**src/rtl/mult32x32_arbiter.sv**
```systemverilog
// Two-requester round-robin front end for a shared 32x32 multiplier core.
// Each requester holds a level request and receives a one-cycle ack along
// with the 64-bit product. A watchdog turns a core that never raises busy
// into an error response, so a requester is never left waiting forever.
module mult32x32_arbiter #(
  parameter int unsigned WAIT_LIMIT = 4
) (
  input  logic        clk,
  input  logic        reset,
  input  logic        req0,
  input  logic [31:0] a0,
  input  logic [31:0] b0,
  input  logic        req1,
  input  logic [31:0] a1,
  input  logic [31:0] b1,
  output logic        ack0,
  output logic        ack1,
  output logic [1:0]  gnt,
  output logic [63:0] result,
  output logic        err,
  output logic        arb_busy,
  output logic        mul_start,
  output logic [31:0] mul_a,
  output logic [31:0] mul_b,
  input  logic        mul_busy,
  input  logic [63:0] mul_product
);

  // The watchdog counter is 4 bits wide, so WAIT_LIMIT is limited to 1..15.
  // The timeout fires on the cycle the counter would reach WAIT_LIMIT, which
  // is the same as checking for WAIT_LIMIT-1 before the increment.
  localparam logic [3:0] LIMIT_LAST = 4'(WAIT_LIMIT - 1);

  typedef enum logic [2:0] {
    IDLE,
    ISSUE,
    WAIT_BUSY,
    WAIT_DONE,
    RESP
  } state_t;

  state_t      state;
  state_t      state_next;

  logic [3:0]  wd_cnt;
  logic [3:0]  wd_cnt_next;
  logic        timeout;
  logic        timeout_next;

  // ptr = 0 gives requester 0 the tie, ptr = 1 gives requester 1 the tie.
  logic        ptr;
  logic        ptr_next;

  logic [1:0]  gnt_next;
  logic [31:0] op_a;
  logic [31:0] op_a_next;
  logic [31:0] op_b;
  logic [31:0] op_b_next;
  logic [63:0] result_next;

  // Requester 1 wins if it is alone, or if both ask and the pointer favours it.
  logic        win1;
  assign win1 = req1 & (~req0 | ptr);

  // State, operand, grant, result and watchdog registers.
  always_ff @(posedge clk or posedge reset) begin
    if (reset) begin
      state   <= IDLE;
      wd_cnt  <= 4'd0;
      timeout <= 1'b0;
      ptr     <= 1'b0;
      gnt     <= 2'b00;
      op_a    <= 32'd0;
      op_b    <= 32'd0;
      result  <= 64'd0;
    end else begin
      state   <= state_next;
      wd_cnt  <= wd_cnt_next;
      timeout <= timeout_next;
      ptr     <= ptr_next;
      gnt     <= gnt_next;
      op_a    <= op_a_next;
      op_b    <= op_b_next;
      result  <= result_next;
    end
  end

  // Next-state logic: arbitrate in IDLE, then walk the core handshake.
  always_comb begin
    state_next   = state;
    wd_cnt_next  = wd_cnt;
    timeout_next = timeout;
    ptr_next     = ptr;
    gnt_next     = gnt;
    op_a_next    = op_a;
    op_b_next    = op_b;
    result_next  = result;

    case (state)
      IDLE: begin
        if (req0 || req1) begin
          gnt_next     = win1 ? 2'b10 : 2'b01;
          op_a_next    = win1 ? a1 : a0;
          op_b_next    = win1 ? b1 : b0;
          timeout_next = 1'b0;
          state_next   = ISSUE;
        end
      end

      ISSUE: begin
        wd_cnt_next = 4'd0;
        state_next  = WAIT_BUSY;
      end

      WAIT_BUSY: begin
        if (mul_busy) begin
          state_next = WAIT_DONE;
        end else if (wd_cnt == LIMIT_LAST) begin
          timeout_next = 1'b1;
          result_next  = 64'd0;
          state_next   = RESP;
        end else begin
          wd_cnt_next = wd_cnt + 4'd1;
        end
      end

      WAIT_DONE: begin
        if (!mul_busy) begin
          result_next = mul_product;
          state_next  = RESP;
        end
      end

      RESP: begin
        // Hand priority to whichever requester was not just served.
        ptr_next     = gnt[0];
        gnt_next     = 2'b00;
        timeout_next = 1'b0;
        state_next   = IDLE;
      end

      default: begin
        state_next = IDLE;
      end
    endcase
  end

  // Strobes are decoded from the registered state so they last exactly one cycle.
  always_comb begin
    mul_start = (state == ISSUE);
    ack0      = (state == RESP) && gnt[0];
    ack1      = (state == RESP) && gnt[1];
    err       = (state == RESP) && timeout;
    arb_busy  = (state != IDLE);
    mul_a     = op_a;
    mul_b     = op_b;
  end

endmodule

```
**config.mk**
```make
export PLATFORM = asap7
export DESIGN_NAME = mult32x32_arbiter
export DESIGN_NICKNAME = d
export VERILOG_FILES = /design/src/rtl/mult32x32_arbiter.sv
export SDC_FILE = /design/constraint.sdc
export NUM_CORES = 1
export LEC_CHECK = 0
export BUFFER_PORTS_ARGS = -buffer_cell BUFx2_ASAP7_75t_R
export CORE_MARGIN = 1
export CORE_UTILIZATION = 50
export CORNER = BC
export CTS_CLUSTER_SIZE = 20
export DETAILED_ROUTE_END_ITERATION = 12
export PLACE_DENSITY = 0.83
export SLEW_MARGIN = 0
export SYNTH_ARGS = -nofsm -noshare
export SYNTH_HDL_FRONTEND = slang
export SYNTH_SLANG_ARGS = --single-unit
```
**constraint.sdc**
```tcl
# times in ps, capacitances in fF
create_clock -name clk -period 470 [get_ports clk]
set_input_delay 70.5 -clock clk [delete_from_list [all_inputs] [get_ports clk]]
set_output_delay 70.5 -clock clk [all_outputs]
set_load 0.5 [all_outputs]
```
==> reports/metrics.csv, run 1 <==
stage,metric,value,unit
critical_path,Critical Path End Type,primary output,
cts,CTS Hold Buffers Added,0,
timing,Tcrit/Tclk final,77.4,%
route,antenna-violating nets left,0,
cts,Sink Count,139,
route,TritonRoute pass-1 iters,4,
logic_synthesis,cell area after synthesis,96.4,µm²
floorplan,die area,252,µm²
timing,Slew HR,43.8,%
route,via count,8078,
cts,Post CTS Setup Buffer Count,0,
logic_synthesis,Yosys warning count,1,
place,DP Worst Slack,161,ps
logic_synthesis,distinct cell type count after synthesis,27,
logic_synthesis,Post-synth top flop,DFFASRHQNx1,
timing,Total Negative Setup Slacks,0,ps
floorplan,Site Rows,51,
place,DP Area,125,µm²
route,DR WL/cell,2.14,µm
run_status,status,"finished, final reports clean",
finish,"Design Area, Final",131,µm²
route,Via density,6.77,
hold_path,HP Start,b1[27],
place,# port buffers,331,
cts,CTS tree,built,
finish,"non-filler cells, final",1194,
finish,# fillers,1028,
critical_path,"Max FO, Critical Path",49,
hold_path,HP Class,in2reg,
logic_synthesis,top post-synthesis cells by count,"INVx1 (205), DFFASRHQNx1 (139), OAI21x1 (65), AO222x2 (64), OR4x1 (64)",
logic_synthesis,largest area contributor in the netlist,DFFASRHQNx1,
global_routing,largest net degree at the start of global routing,67,
global_routing,global-route usage over all layers,12.1,%
logic_synthesis,Yosys reg bits,139,
power_and_ir_drop,VDD IR-drop max,0.00469,V
timing,Max Clock Freq,2.75,GHz
floorplan,core region area,190,µm²
route,final wirelength,2560,µm
cts,htree depth,4,
logic_synthesis,post-synth top area share,54.6,%
global_routing,first-pass GRT wire length,3820,µm
finish,"Net count, final",1276,
global_routing,grt peak-use layer,M2,
timing,RSZ-0062 raised after global routing,no,
finish,fraction of layout cells with a size suffix above 1,41.0,%
finish,Area Overhead vs Synth,35.7,%
power_and_ir_drop,P per Cell Area,16900,nW/µm²
global_routing,M4 GRT Util,5.72,%
global_routing,GRT M3 Usage,22.4,%
logic_synthesis,"FFs w/ async S/R, synth",100,%
critical_path,Crit Path Category,reg2out,
timing,Setup Skew,2.88,ps
cts,"Clk Latency, worst-skew pair",61,ps
flow_run,# Max-Cap Violations,0,
logic_synthesis,main area contributors after synthesis,"DFFASRHQNx1 (55%), AO222x2 (12%), INVx1 (9.3%)",
timing,final hold vios,0,
place,dpl cells,1162,
route,DR iter-0 viols,261,
floorplan,Die Wd,15.9,µm
logic_synthesis,synthesized instance count,636,
power_and_ir_drop,static leakage,0.0551,µW
finish,Ant. Diodes,0,
place,hpwl dp,1950,µm
cts,CTS root buffer,BUFx4,
cts,TritonCTS Buffers,17,
timing,crit path time final,364,ps
floorplan,Ports,332,
timing,fin. max-slew vios,0,
floorplan,Starting Density,50.7,%
global_routing,total gr overflow,0,
logic_synthesis,most frequent cell after synthesis,INVx1,
cts,Clock Path Buffers,2,
floorplan,die height,15.9,µm
place,GP Congestion,0.594,
logic_synthesis,syn avg cell area,0.152,µm²
global_routing,number of global-route vias before repair,7492,
timing,Worst-Margin Slew,180,ps
route,DR DRC count,0,
critical_path,RR Startpoint,state[0]$_DFFE_PP0P_,
timing,fin worst setup slack,106,ps
cts,number of gates resized after cts,0,
critical_path,Critical Path Start Type,flip-flop,
global_routing,M2 usage,25.4,%
timing,final setup fails,0,
cts,clock transition at the registers of the reported paths,13,ps
critical_path,WP data arrival,293,ps
critical_path,required time of the worst setup path,400,ps
critical_path,crit path from,state[0]$_DFFE_PP0P_,
logic_synthesis,post-synthesis sequential area ratio,54.6,%
placed cells by master, fill, tap and decap left out, types with 7 or more instances in the layout:
cell type,n
NOR2x1,8
BUFx3,7
OAI21x1,65
DFFASRHQNx1,139
BUFx10,16
BUFx2,332
TIEHIx1,139
AO222x2,64
OR4x1,64
INVx1,204
layout make-up:
| type | instances | area, µm² | area share [%] |
|---|---|---|---|
| tie | 139 | 6.08 | 4.65 |
| inverter | 206 | 9.05 | 6.92 |
| sequential | 139 | 52.7 | 40.3 |
| clock inverter | 7 | 0.583 | 0.446 |
| tap | 102 | 2.97 | 2.27 |
| clock buffer | 25 | 4.96 | 3.79 |
| timing repair buffer | 339 | 24.9 | 19.0 |
| multi-input combinational | 237 | 29.6 | 22.6 |
cells by family after synthesis:
logic type / count (synthesis) / synth area share [%]
DFF: 139 / 54.6
and+or+nand+nor: 92 / 9.39
other: 1 / 0.0454
AOI/OAI and AO/OA: 145 / 21.3
buffers and inverters: 259 / 14.6
final timing paths:
check                      cells past startpoint  slack [ps]                     end
setup / recovery                               4         106               mul_start
hold / removal                                 2          24   mul_b[27]$_DFFE_PP0P_
setup reg to reg                               5         154  result[37]$_DFFE_PP0P_
hold reg to reg                                1          38  result[38]$_DFFE_PP0P_
max in group asynchronous                      3         328      gnt[0]$_DFFE_PP0P_
min in group asynchronous                      2          32   mul_a[27]$_DFFE_PP0P_
power by group:
part | switching [µW] | internal [µW] | total (µW)
combinational | 452 | 481 | 933
sequential | 119 | 680 | 799
clock | 181 | 301 | 483
total | 752 | 1460 | 2210
through the flow:
| stage | utilization (%) | power, µW | hold WS (ps) |
|---|---|---|---|
| detailed placement | 65.8 | 1740 | 38.1 |
| global route | 68.7 | 2280 | 20.4 |
| CTS | 68.7 | 2220 | 23.0 |
| global placement | 65.8 | 1730 | 37.8 |
| finish | 68.7 | 2210 | 23.6 |
| floorplan | - | 1490 | 36.9 |
flip-flops by register name, indices dropped and copies added (netlist names):
register / flops
result: 64
mul_a: 32
mul_b: 32
timeout: 1
gnt: 2
ptr: 1
wd_cnt: 4
state: 3
metal layers:
metal,vias to the layer above,wire [µm]
M4,268,391
M2,4181,755
M7,-,0
M5,0,281
M3,736,1130
M1,2893,-
M6,0,0
worst max-delay path, stage by stage (launching register included):
cell	delay, ps
DFFASRHQNx1	88
BUFx3	53
INVx1	26
AND3x1	28
BUFx2	17
Note: power is estimated with default switching activity, not from simulation.
==> run 2: changes to the inputs <==
--- a/config.mk
+++ b/config.mk
@@ -5,13 +5,14 @@
 export SDC_FILE = /design/constraint.sdc
 export NUM_CORES = 1
 export LEC_CHECK = 0
+export ABC_AREA = 1
 export BUFFER_PORTS_ARGS = -buffer_cell BUFx2_ASAP7_75t_R
 export CORE_MARGIN = 1
-export CORE_UTILIZATION = 50
+export CORE_UTILIZATION = 47
 export CORNER = BC
 export CTS_CLUSTER_SIZE = 20
 export DETAILED_ROUTE_END_ITERATION = 12
-export PLACE_DENSITY = 0.83
+export PLACE_DENSITY = 0.79
 export SLEW_MARGIN = 0
 export SYNTH_ARGS = -nofsm -noshare
 export SYNTH_HDL_FRONTEND = slang
==> constraint.sdc (replaced) <==
# times in ps, capacitances in fF
create_clock -name clk -period 320 [get_ports clk]
set_input_delay 48 -clock clk [delete_from_list [all_inputs] [get_ports clk]]
set_output_delay 48 -clock clk [all_outputs]
set_load 0.5 [all_outputs]
==> reports/metrics.csv, run 2 <==
stage,metric,value,unit
timing,final hold vios,0,
logic_synthesis,"FFs w/ async S/R, synth",100,%
critical_path,WP data arrival,218,ps
logic_synthesis,Post-synth top flop,DFFASRHQNx1,
route,Via density,6.48,
timing,Total Negative Setup Slacks,0,ps
route,final wirelength,2840,µm
floorplan,Starting Density,48.3,%
run_status,status,"finished, final reports clean",
power_and_ir_drop,cell-internal power,2010,µW
critical_path,family with the most delay on the worst path,flip-flops,
power_and_ir_drop,sw frac,40.7,%
route,DR DRC count,0,
power_and_ir_drop,Psw,1380,µW
logic_synthesis,post-synthesis sequential area ratio,45.3,%
power_and_ir_drop,clock share of power,19.6,%
critical_path,"Buf+Inv Stages, Crit Path",2,
timing,Tcrit/Tclk final,83.3,%
finish,most flop-heavy register,result,
logic_synthesis,post-synth top area share,45.3,%
timing,Slew HR,48.9,%
power_and_ir_drop,Logic pwr share,44.4,%
logic_synthesis,Yosys warning count,1,
cts,CTS root buffer,BUFx4,
power_and_ir_drop,Final Total Pwr,3390,µW
critical_path,crit path from,state[0]$_DFFE_PP0P_,
floorplan,Die Wd,17.7,µm
timing,final setup fails,0,
finish,"Net count, final",1497,
critical_path,Critical Path Max Stage Delay,71,ps
critical_path,Reg2Reg Setup Slack,64,ps
route,via count,9237,
critical_path,crit-path cells,INVx1 -> AND3x1 -> BUFx2,
finish,Largest register FFs,64,
logic_synthesis,syn avg cell area,0.135,µm²
floorplan,die area,315,µm²
finish,"Design Area, Final",150,µm²
place,GP Congestion,0.554,
global_routing,first-pass GRT wire length,4480,µm
critical_path,RR Startpoint,state[0]$_DFFE_PP0P_,
timing,fin. max-slew vios,0,
finish,"Core Util, Final",62.1,%
timing,Setup Skew,3.75,ps
timing,Worst-Margin Slew,163,ps
cts,htree depth,4,
finish,"commonest cells after routing, fill and taps aside","BUFx2 (331), INVx1 (205), OAI21x1 (197)",
flow_run,# Max-Cap Violations,0,
route,M4 routed WL,464,µm
timing,crit path time final,266,ps
finish,Ant. Diodes,0,
global_routing,total gr overflow,0,
critical_path,"Max FO, Critical Path",10,
finish,Area Overhead vs Synth,28.5,%
cts,Post CTS Setup Buffer Count,0,
route,DR WL/cell,1.99,µm
hold_path,HP Class,in2async,
finish,fraction of layout cells with a size suffix above 1,35.2,%
floorplan,die height,17.7,µm
cts,number of gates resized after cts,0,
finish,# fillers,1295,
logic_synthesis,largest area contributor in the netlist,DFFASRHQNx1,
place,DP Area,144,µm²
critical_path,critical path's slowest cell,DFFASRHQNx1,
floorplan,Site Rows,57,
critical_path,worst reg2reg path depth,6,
power_and_ir_drop,static leakage,0.0705,µW
floorplan,Ports,332,
global_routing,number of global-route vias before repair,8597,
logic_synthesis,Yosys reg bits,139,
timing,Max Clock Freq,3.75,GHz
floorplan,core region area,241,µm²
route,TritonRoute pass-1 iters,3,
route,antenna-violating nets left,0,
finish,multi-input combinational cell area,46.9,µm²
finish,sequential standard cell area,52.7,µm²
route,M2 Wirelength,1020,µm
global_routing,global-route usage over all layers,10.9,%
cts,"Clk Latency, worst-skew pair",62,ps
route,DR iter-0 viols,184,
cts,Clock Path Buffers,2,
power_and_ir_drop,VDD IR-drop max,0.00770,V
cts,Sink Count,139,
cts,TritonCTS Buffers,17,
cts,clock transition at the registers of the reported paths,12,ps
cts,CTS tree,built,
critical_path,reg2reg end,mul_b[22]$_DFFE_PP0P_,
global_routing,largest net degree at the start of global routing,66,
logic_synthesis,top post-synthesis cells by count,"INVx1 (206), OAI21x1 (197), DFFASRHQNx1 (139), AND2x2 (66), AND3x1 (65)",
place,# port buffers,331,
route,DR WL M3,1230,µm
critical_path,Critical Path Start Type,flip-flop,
critical_path,Crit Path Category,reg2out,
cts,CTS Hold Buffers Added,0,
finish,"commonest non-fill, non-tap cell in the layout",BUFx2,
logic_synthesis,main area contributors after synthesis,"DFFASRHQNx1 (45%), OAI21x1 (20%), INVx1 (7.7%)",
logic_synthesis,distinct cell type count after synthesis,28,
power_and_ir_drop,share of power burned in registers,36.0,%
power_and_ir_drop,P per Cell Area,22600,nW/µm²
logic_synthesis,cell area after synthesis,116,µm²
timing,RSZ-0062 raised after global routing,no,
logic_synthesis,most frequent cell after synthesis,INVx1,
place,hpwl dp,2120,µm
critical_path,required time of the worst setup path,272,ps
critical_path,Critical Path End Type,primary output,
logic_synthesis,synthesized instance count,860,
-- run 2: cell count changes in the layout (fill, tap and decap cells not counted), moves of 3 or more --
cell     delta
OAI21x1   +132
AO222x2    -64
AND2x2     +62
AND3x1     +62
NAND2x1    +12
BUFx6f      +7
AOI21x1     +5
INVx5       +4
NOR2x2      +4
AO21x1      -3
BUFx12      -3
BUFx3       +3
-- run 2: kinds of logic after synthesis --
group	Yosys count	share of synthesized area [%]
buf+inv	276	14.4
flops	139	45.3
compound gates	211	21.1
simple gates	232	19.1
xor+xnor	1	0.138
other cells	1	0.0376
-- run 2: power by group through the flow --
stage / clock network (µW) / logic (µW) / registers (µW)
after floorplan: 0 / 1220 / 1200
after global placement: 0 / 1490 / 1230
after detailed placement: 0 / 1510 / 1230
after CTS: 669 / 1510 / 1220
after global routing: 691 / 1580 / 1240
final: 663 / 1510 / 1220
-- run 2: how the worst max path moves through the flow --
| stage | to | slack [ps] | cells after the start |
|---|---|---|---|
| 2_1_floorplan | gnt[0]$_DFFE_PP0P_ | 13 | 1 |
| 3_3_place_gp | state[2]$_DFFE_PP0P_ | 81 | 4 |
| 3_5_place_dp | mul_a[26]$_DFFE_PP0P_ | 77 | 6 |
| 4_1_cts | mul_start | 51 | 3 |
| 5_1_grt | err | 45 | 5 |
| 6_report | mul_start | 54 | 3 |
-- run 2: layer usage --
layer | GRT usage [%] | vias to the layer above | share of wire [%]
M1 | - | 3464 | -
M2 | 25.6 | 4847 | 36
M3 | 19.0 | 769 | 43
M4 | 6.14 | 157 | 16
M5 | 3.28 | 0 | 4.3
M6 | 0 | 0 | 0
M7 | 0 | - | 0
-- run 2: worst reg2reg max path: cells and delay by family (launching register included) --
kind                   cells  stage delay [ps]
DFF                        1               71
and+or+nand+nor            3               82
AOI/OAI and AO/OA          1               29
buffers and inverters      2               60
-- run 2: metrics by stage --
stage	hold slack, ps	cells	setup WS, ps
2_1_floorplan	36.3	998	12.5
3_3_place_gp	37.8	1395	81.0
3_5_place_dp	38.0	1395	77.2
4_1_cts	3.52	1426	51.1
5_1_grt	2.13	1426	44.6
6_report	3.85	1426	53.5
-- run 2: final cells by class --
| cell class | instances | share of cell area, % |
|---|---|---|
| Sequential cell | 139 | 35.2 |
| Multi-Input combinational cell | 444 | 31.3 |
| Timing Repair Buffer | 349 | 17.5 |
| Inverter | 210 | 6.20 |
| Tie cell | 139 | 4.06 |
| Clock buffer | 20 | 2.68 |
| Tap cell | 114 | 2.22 |
| Clock inverter | 11 | 0.808 |
==> run 3: changes to the inputs <==
==> constraint.sdc (replaced) <==
# times in ps, capacitances in fF
create_clock -name clk -period 229 [get_ports clk]
set_input_delay 34.35 -clock clk [delete_from_list [all_inputs] [get_ports clk]]
set_output_delay 34.35 -clock clk [all_outputs]
set_load 0.5 [all_outputs]
==> reports/metrics.csv, run 3 (same netlist as run 2, synthesis figures left out) <==
stage,metric,value,unit
power_and_ir_drop,static leakage,0.0830,µW
floorplan,Die Wd,17.7,µm
timing,Slew HR,56.5,%
cts,clock transition at the registers of the reported paths,14,ps
cts,htree depth,4,
cts,"Clk Latency, worst-skew pair",62,ps
power_and_ir_drop,Final Total Pwr,5000,µW
route,Via density,6.35,
route,TritonRoute pass-1 iters,4,
global_routing,number of global-route vias before repair,9844,
finish,"commonest cells after routing, fill and taps aside","BUFx2 (524), INVx1 (205), OAI21x1 (197)",
hold_path,HP Class,in2reg,
timing,Worst-Margin Slew,139,ps
cts,TritonCTS Buffers,17,
place,DP Area,146,µm²
floorplan,Site Rows,57,
cts,CTS root buffer,BUFx4,
cts,Clock Path Buffers,2,
route,final wirelength,3160,µm
run_status,status,"finished, final reports clean",
critical_path,Critical Path Max Stage Delay,52,ps
finish,"Net count, final",1698,
timing,Total Negative Setup Slacks,0,ps
route,via count,10300,
finish,"Design Area, Final",166,µm²
route,DR DRC count,0,
floorplan,die area,315,µm²
critical_path,required time of the worst setup path,195,ps
cts,Sink Count,139,
power_and_ir_drop,P per Cell Area,30100,nW/µm²
timing,crit path time final,219,ps
critical_path,Crit Path Category,reg2out,
flow_run,# Max-Cap Violations,0,
timing,Setup Skew,4.02,ps
floorplan,die height,17.7,µm
timing,Max Clock Freq,4.56,GHz
finish,multi-input combinational cell area,46.9,µm²
floorplan,core region area,241,µm²
floorplan,Starting Density,48.3,%
route,DR iter-0 viols,223,
power_and_ir_drop,VDD IR-drop max,0.0115,V
critical_path,Critical Path Start Type,flip-flop,
global_routing,total gr overflow,0,
place,# port buffers,331,
critical_path,WP data arrival,185,ps
critical_path,critical path's slowest cell,DFFASRHQNx1,
timing,final hold vios,0,
finish,fraction of layout cells with a size suffix above 1,43.9,%
timing,hold slack,2.85,ps
finish,sequential standard cell area,52.7,µm²
finish,most flop-heavy register,result,
timing,fin. max-slew vios,0,
finish,Ant. Diodes,0,
floorplan,Ports,332,
place,hpwl dp,2140,µm
timing,final setup fails,0,
cts,CTS tree,built,
critical_path,"Max FO, Critical Path",3,
route,DR WL/cell,1.94,µm
finish,"commonest non-fill, non-tap cell in the layout",BUFx2,
global_routing,largest net degree at the start of global routing,66,
timing,Tcrit/Tclk final,95.7,%
route,antenna-violating nets left,0,
finish,Largest register FFs,64,
global_routing,first-pass GRT wire length,5010,µm
finish,Area Overhead vs Synth,42.4,%
finish,# fillers,1149,
critical_path,CP most frequent cell,NOR2x1,
global_routing,global-route usage over all layers,12.1,%
critical_path,Critical Path End Type,primary output,
critical_path,crit-path cells,NAND2x2 -> NOR2x1 -> INVx1 -> NOR2x1 -> BUFx2,
place,GP Congestion,0.548,
==> run 3: worst max-delay path: cells and delay by family (launching register included) <==
| kind | cells | cell delay (ps) |
|---|---|---|
| DFF | 1 | 52 |
| and+or+nand+nor | 3 | 43 |
| buffers and inverters | 2 | 28 |
==> run 3: final timing paths <==
path | from | endpoint | slack [ps] | cells after the start
setup / recovery | state[1]$_DFFE_PP0P_ | err | 10 | 5
hold / removal | mul_product[11] | result[11]$_DFFE_PP0P_ | 3 | 5
setup reg to reg | state[0]$_DFFE_PP0P_ | mul_a[2]$_DFFE_PP0P_ | 12 | 8
hold reg to reg | mul_a[30]$_DFFE_PP0P_ | mul_a[30]$_DFFE_PP0P_ | 38 | 1
max in group asynchronous | reset | mul_b[22]$_DFFE_PP0P_ | 130 | 5
min in group asynchronous | reset | result[55]$_DFFE_PP0P_ | 8 | 4
==> run 3: power breakdown <==
part	total, µW	internal (µW)	switching [µW]
clock network	933	503	430
logic	2370	1090	1280
registers	1690	1370	318
total	5000	2960	2030
==> run 3: what timing repair did <==
action                                 CTS  global route
setup endpoints to repair                4            22
resized for setup                        1             0
endpoints found under the hold margin  161             3
cloned                                   0             0
hold buffers                           190             3
pin swaps                                0             1
setup buffers                            1             3
==> run 3: stage by stage <==
stage	instances	setup slack [ps]	util, %
global placement	1399	30.8	60.4
global route	1628	-0.753	68.8
CTS	1622	3.94	68.6
finish	1628	9.87	68.8
floorplan	998	49.8	-
detailed placement	1399	27.1	60.4
==> run 3: cell type report <==
type                       instances  share of cell area [%]
timing repair buffer             550                    25.1
clock buffer                      19                    2.28
tie                              139                    3.67
clock inverter                    13                    1.28
sequential                       139                    31.8
multi-input combinational        444                    28.3
tap                              114                    2.00
inverter                         210                    5.60
==> run 3: metal layers <==
layer  global-route usage (%)  routed length (µm)  up-vias
M1                          -                   -     3866
M2                       26.4                1030     5391
M3                       23.0                1480      915
M4                       6.29                 504      167
M5                       3.99                 149        0
M6                          0                   0        0
M7                          0                   0        -
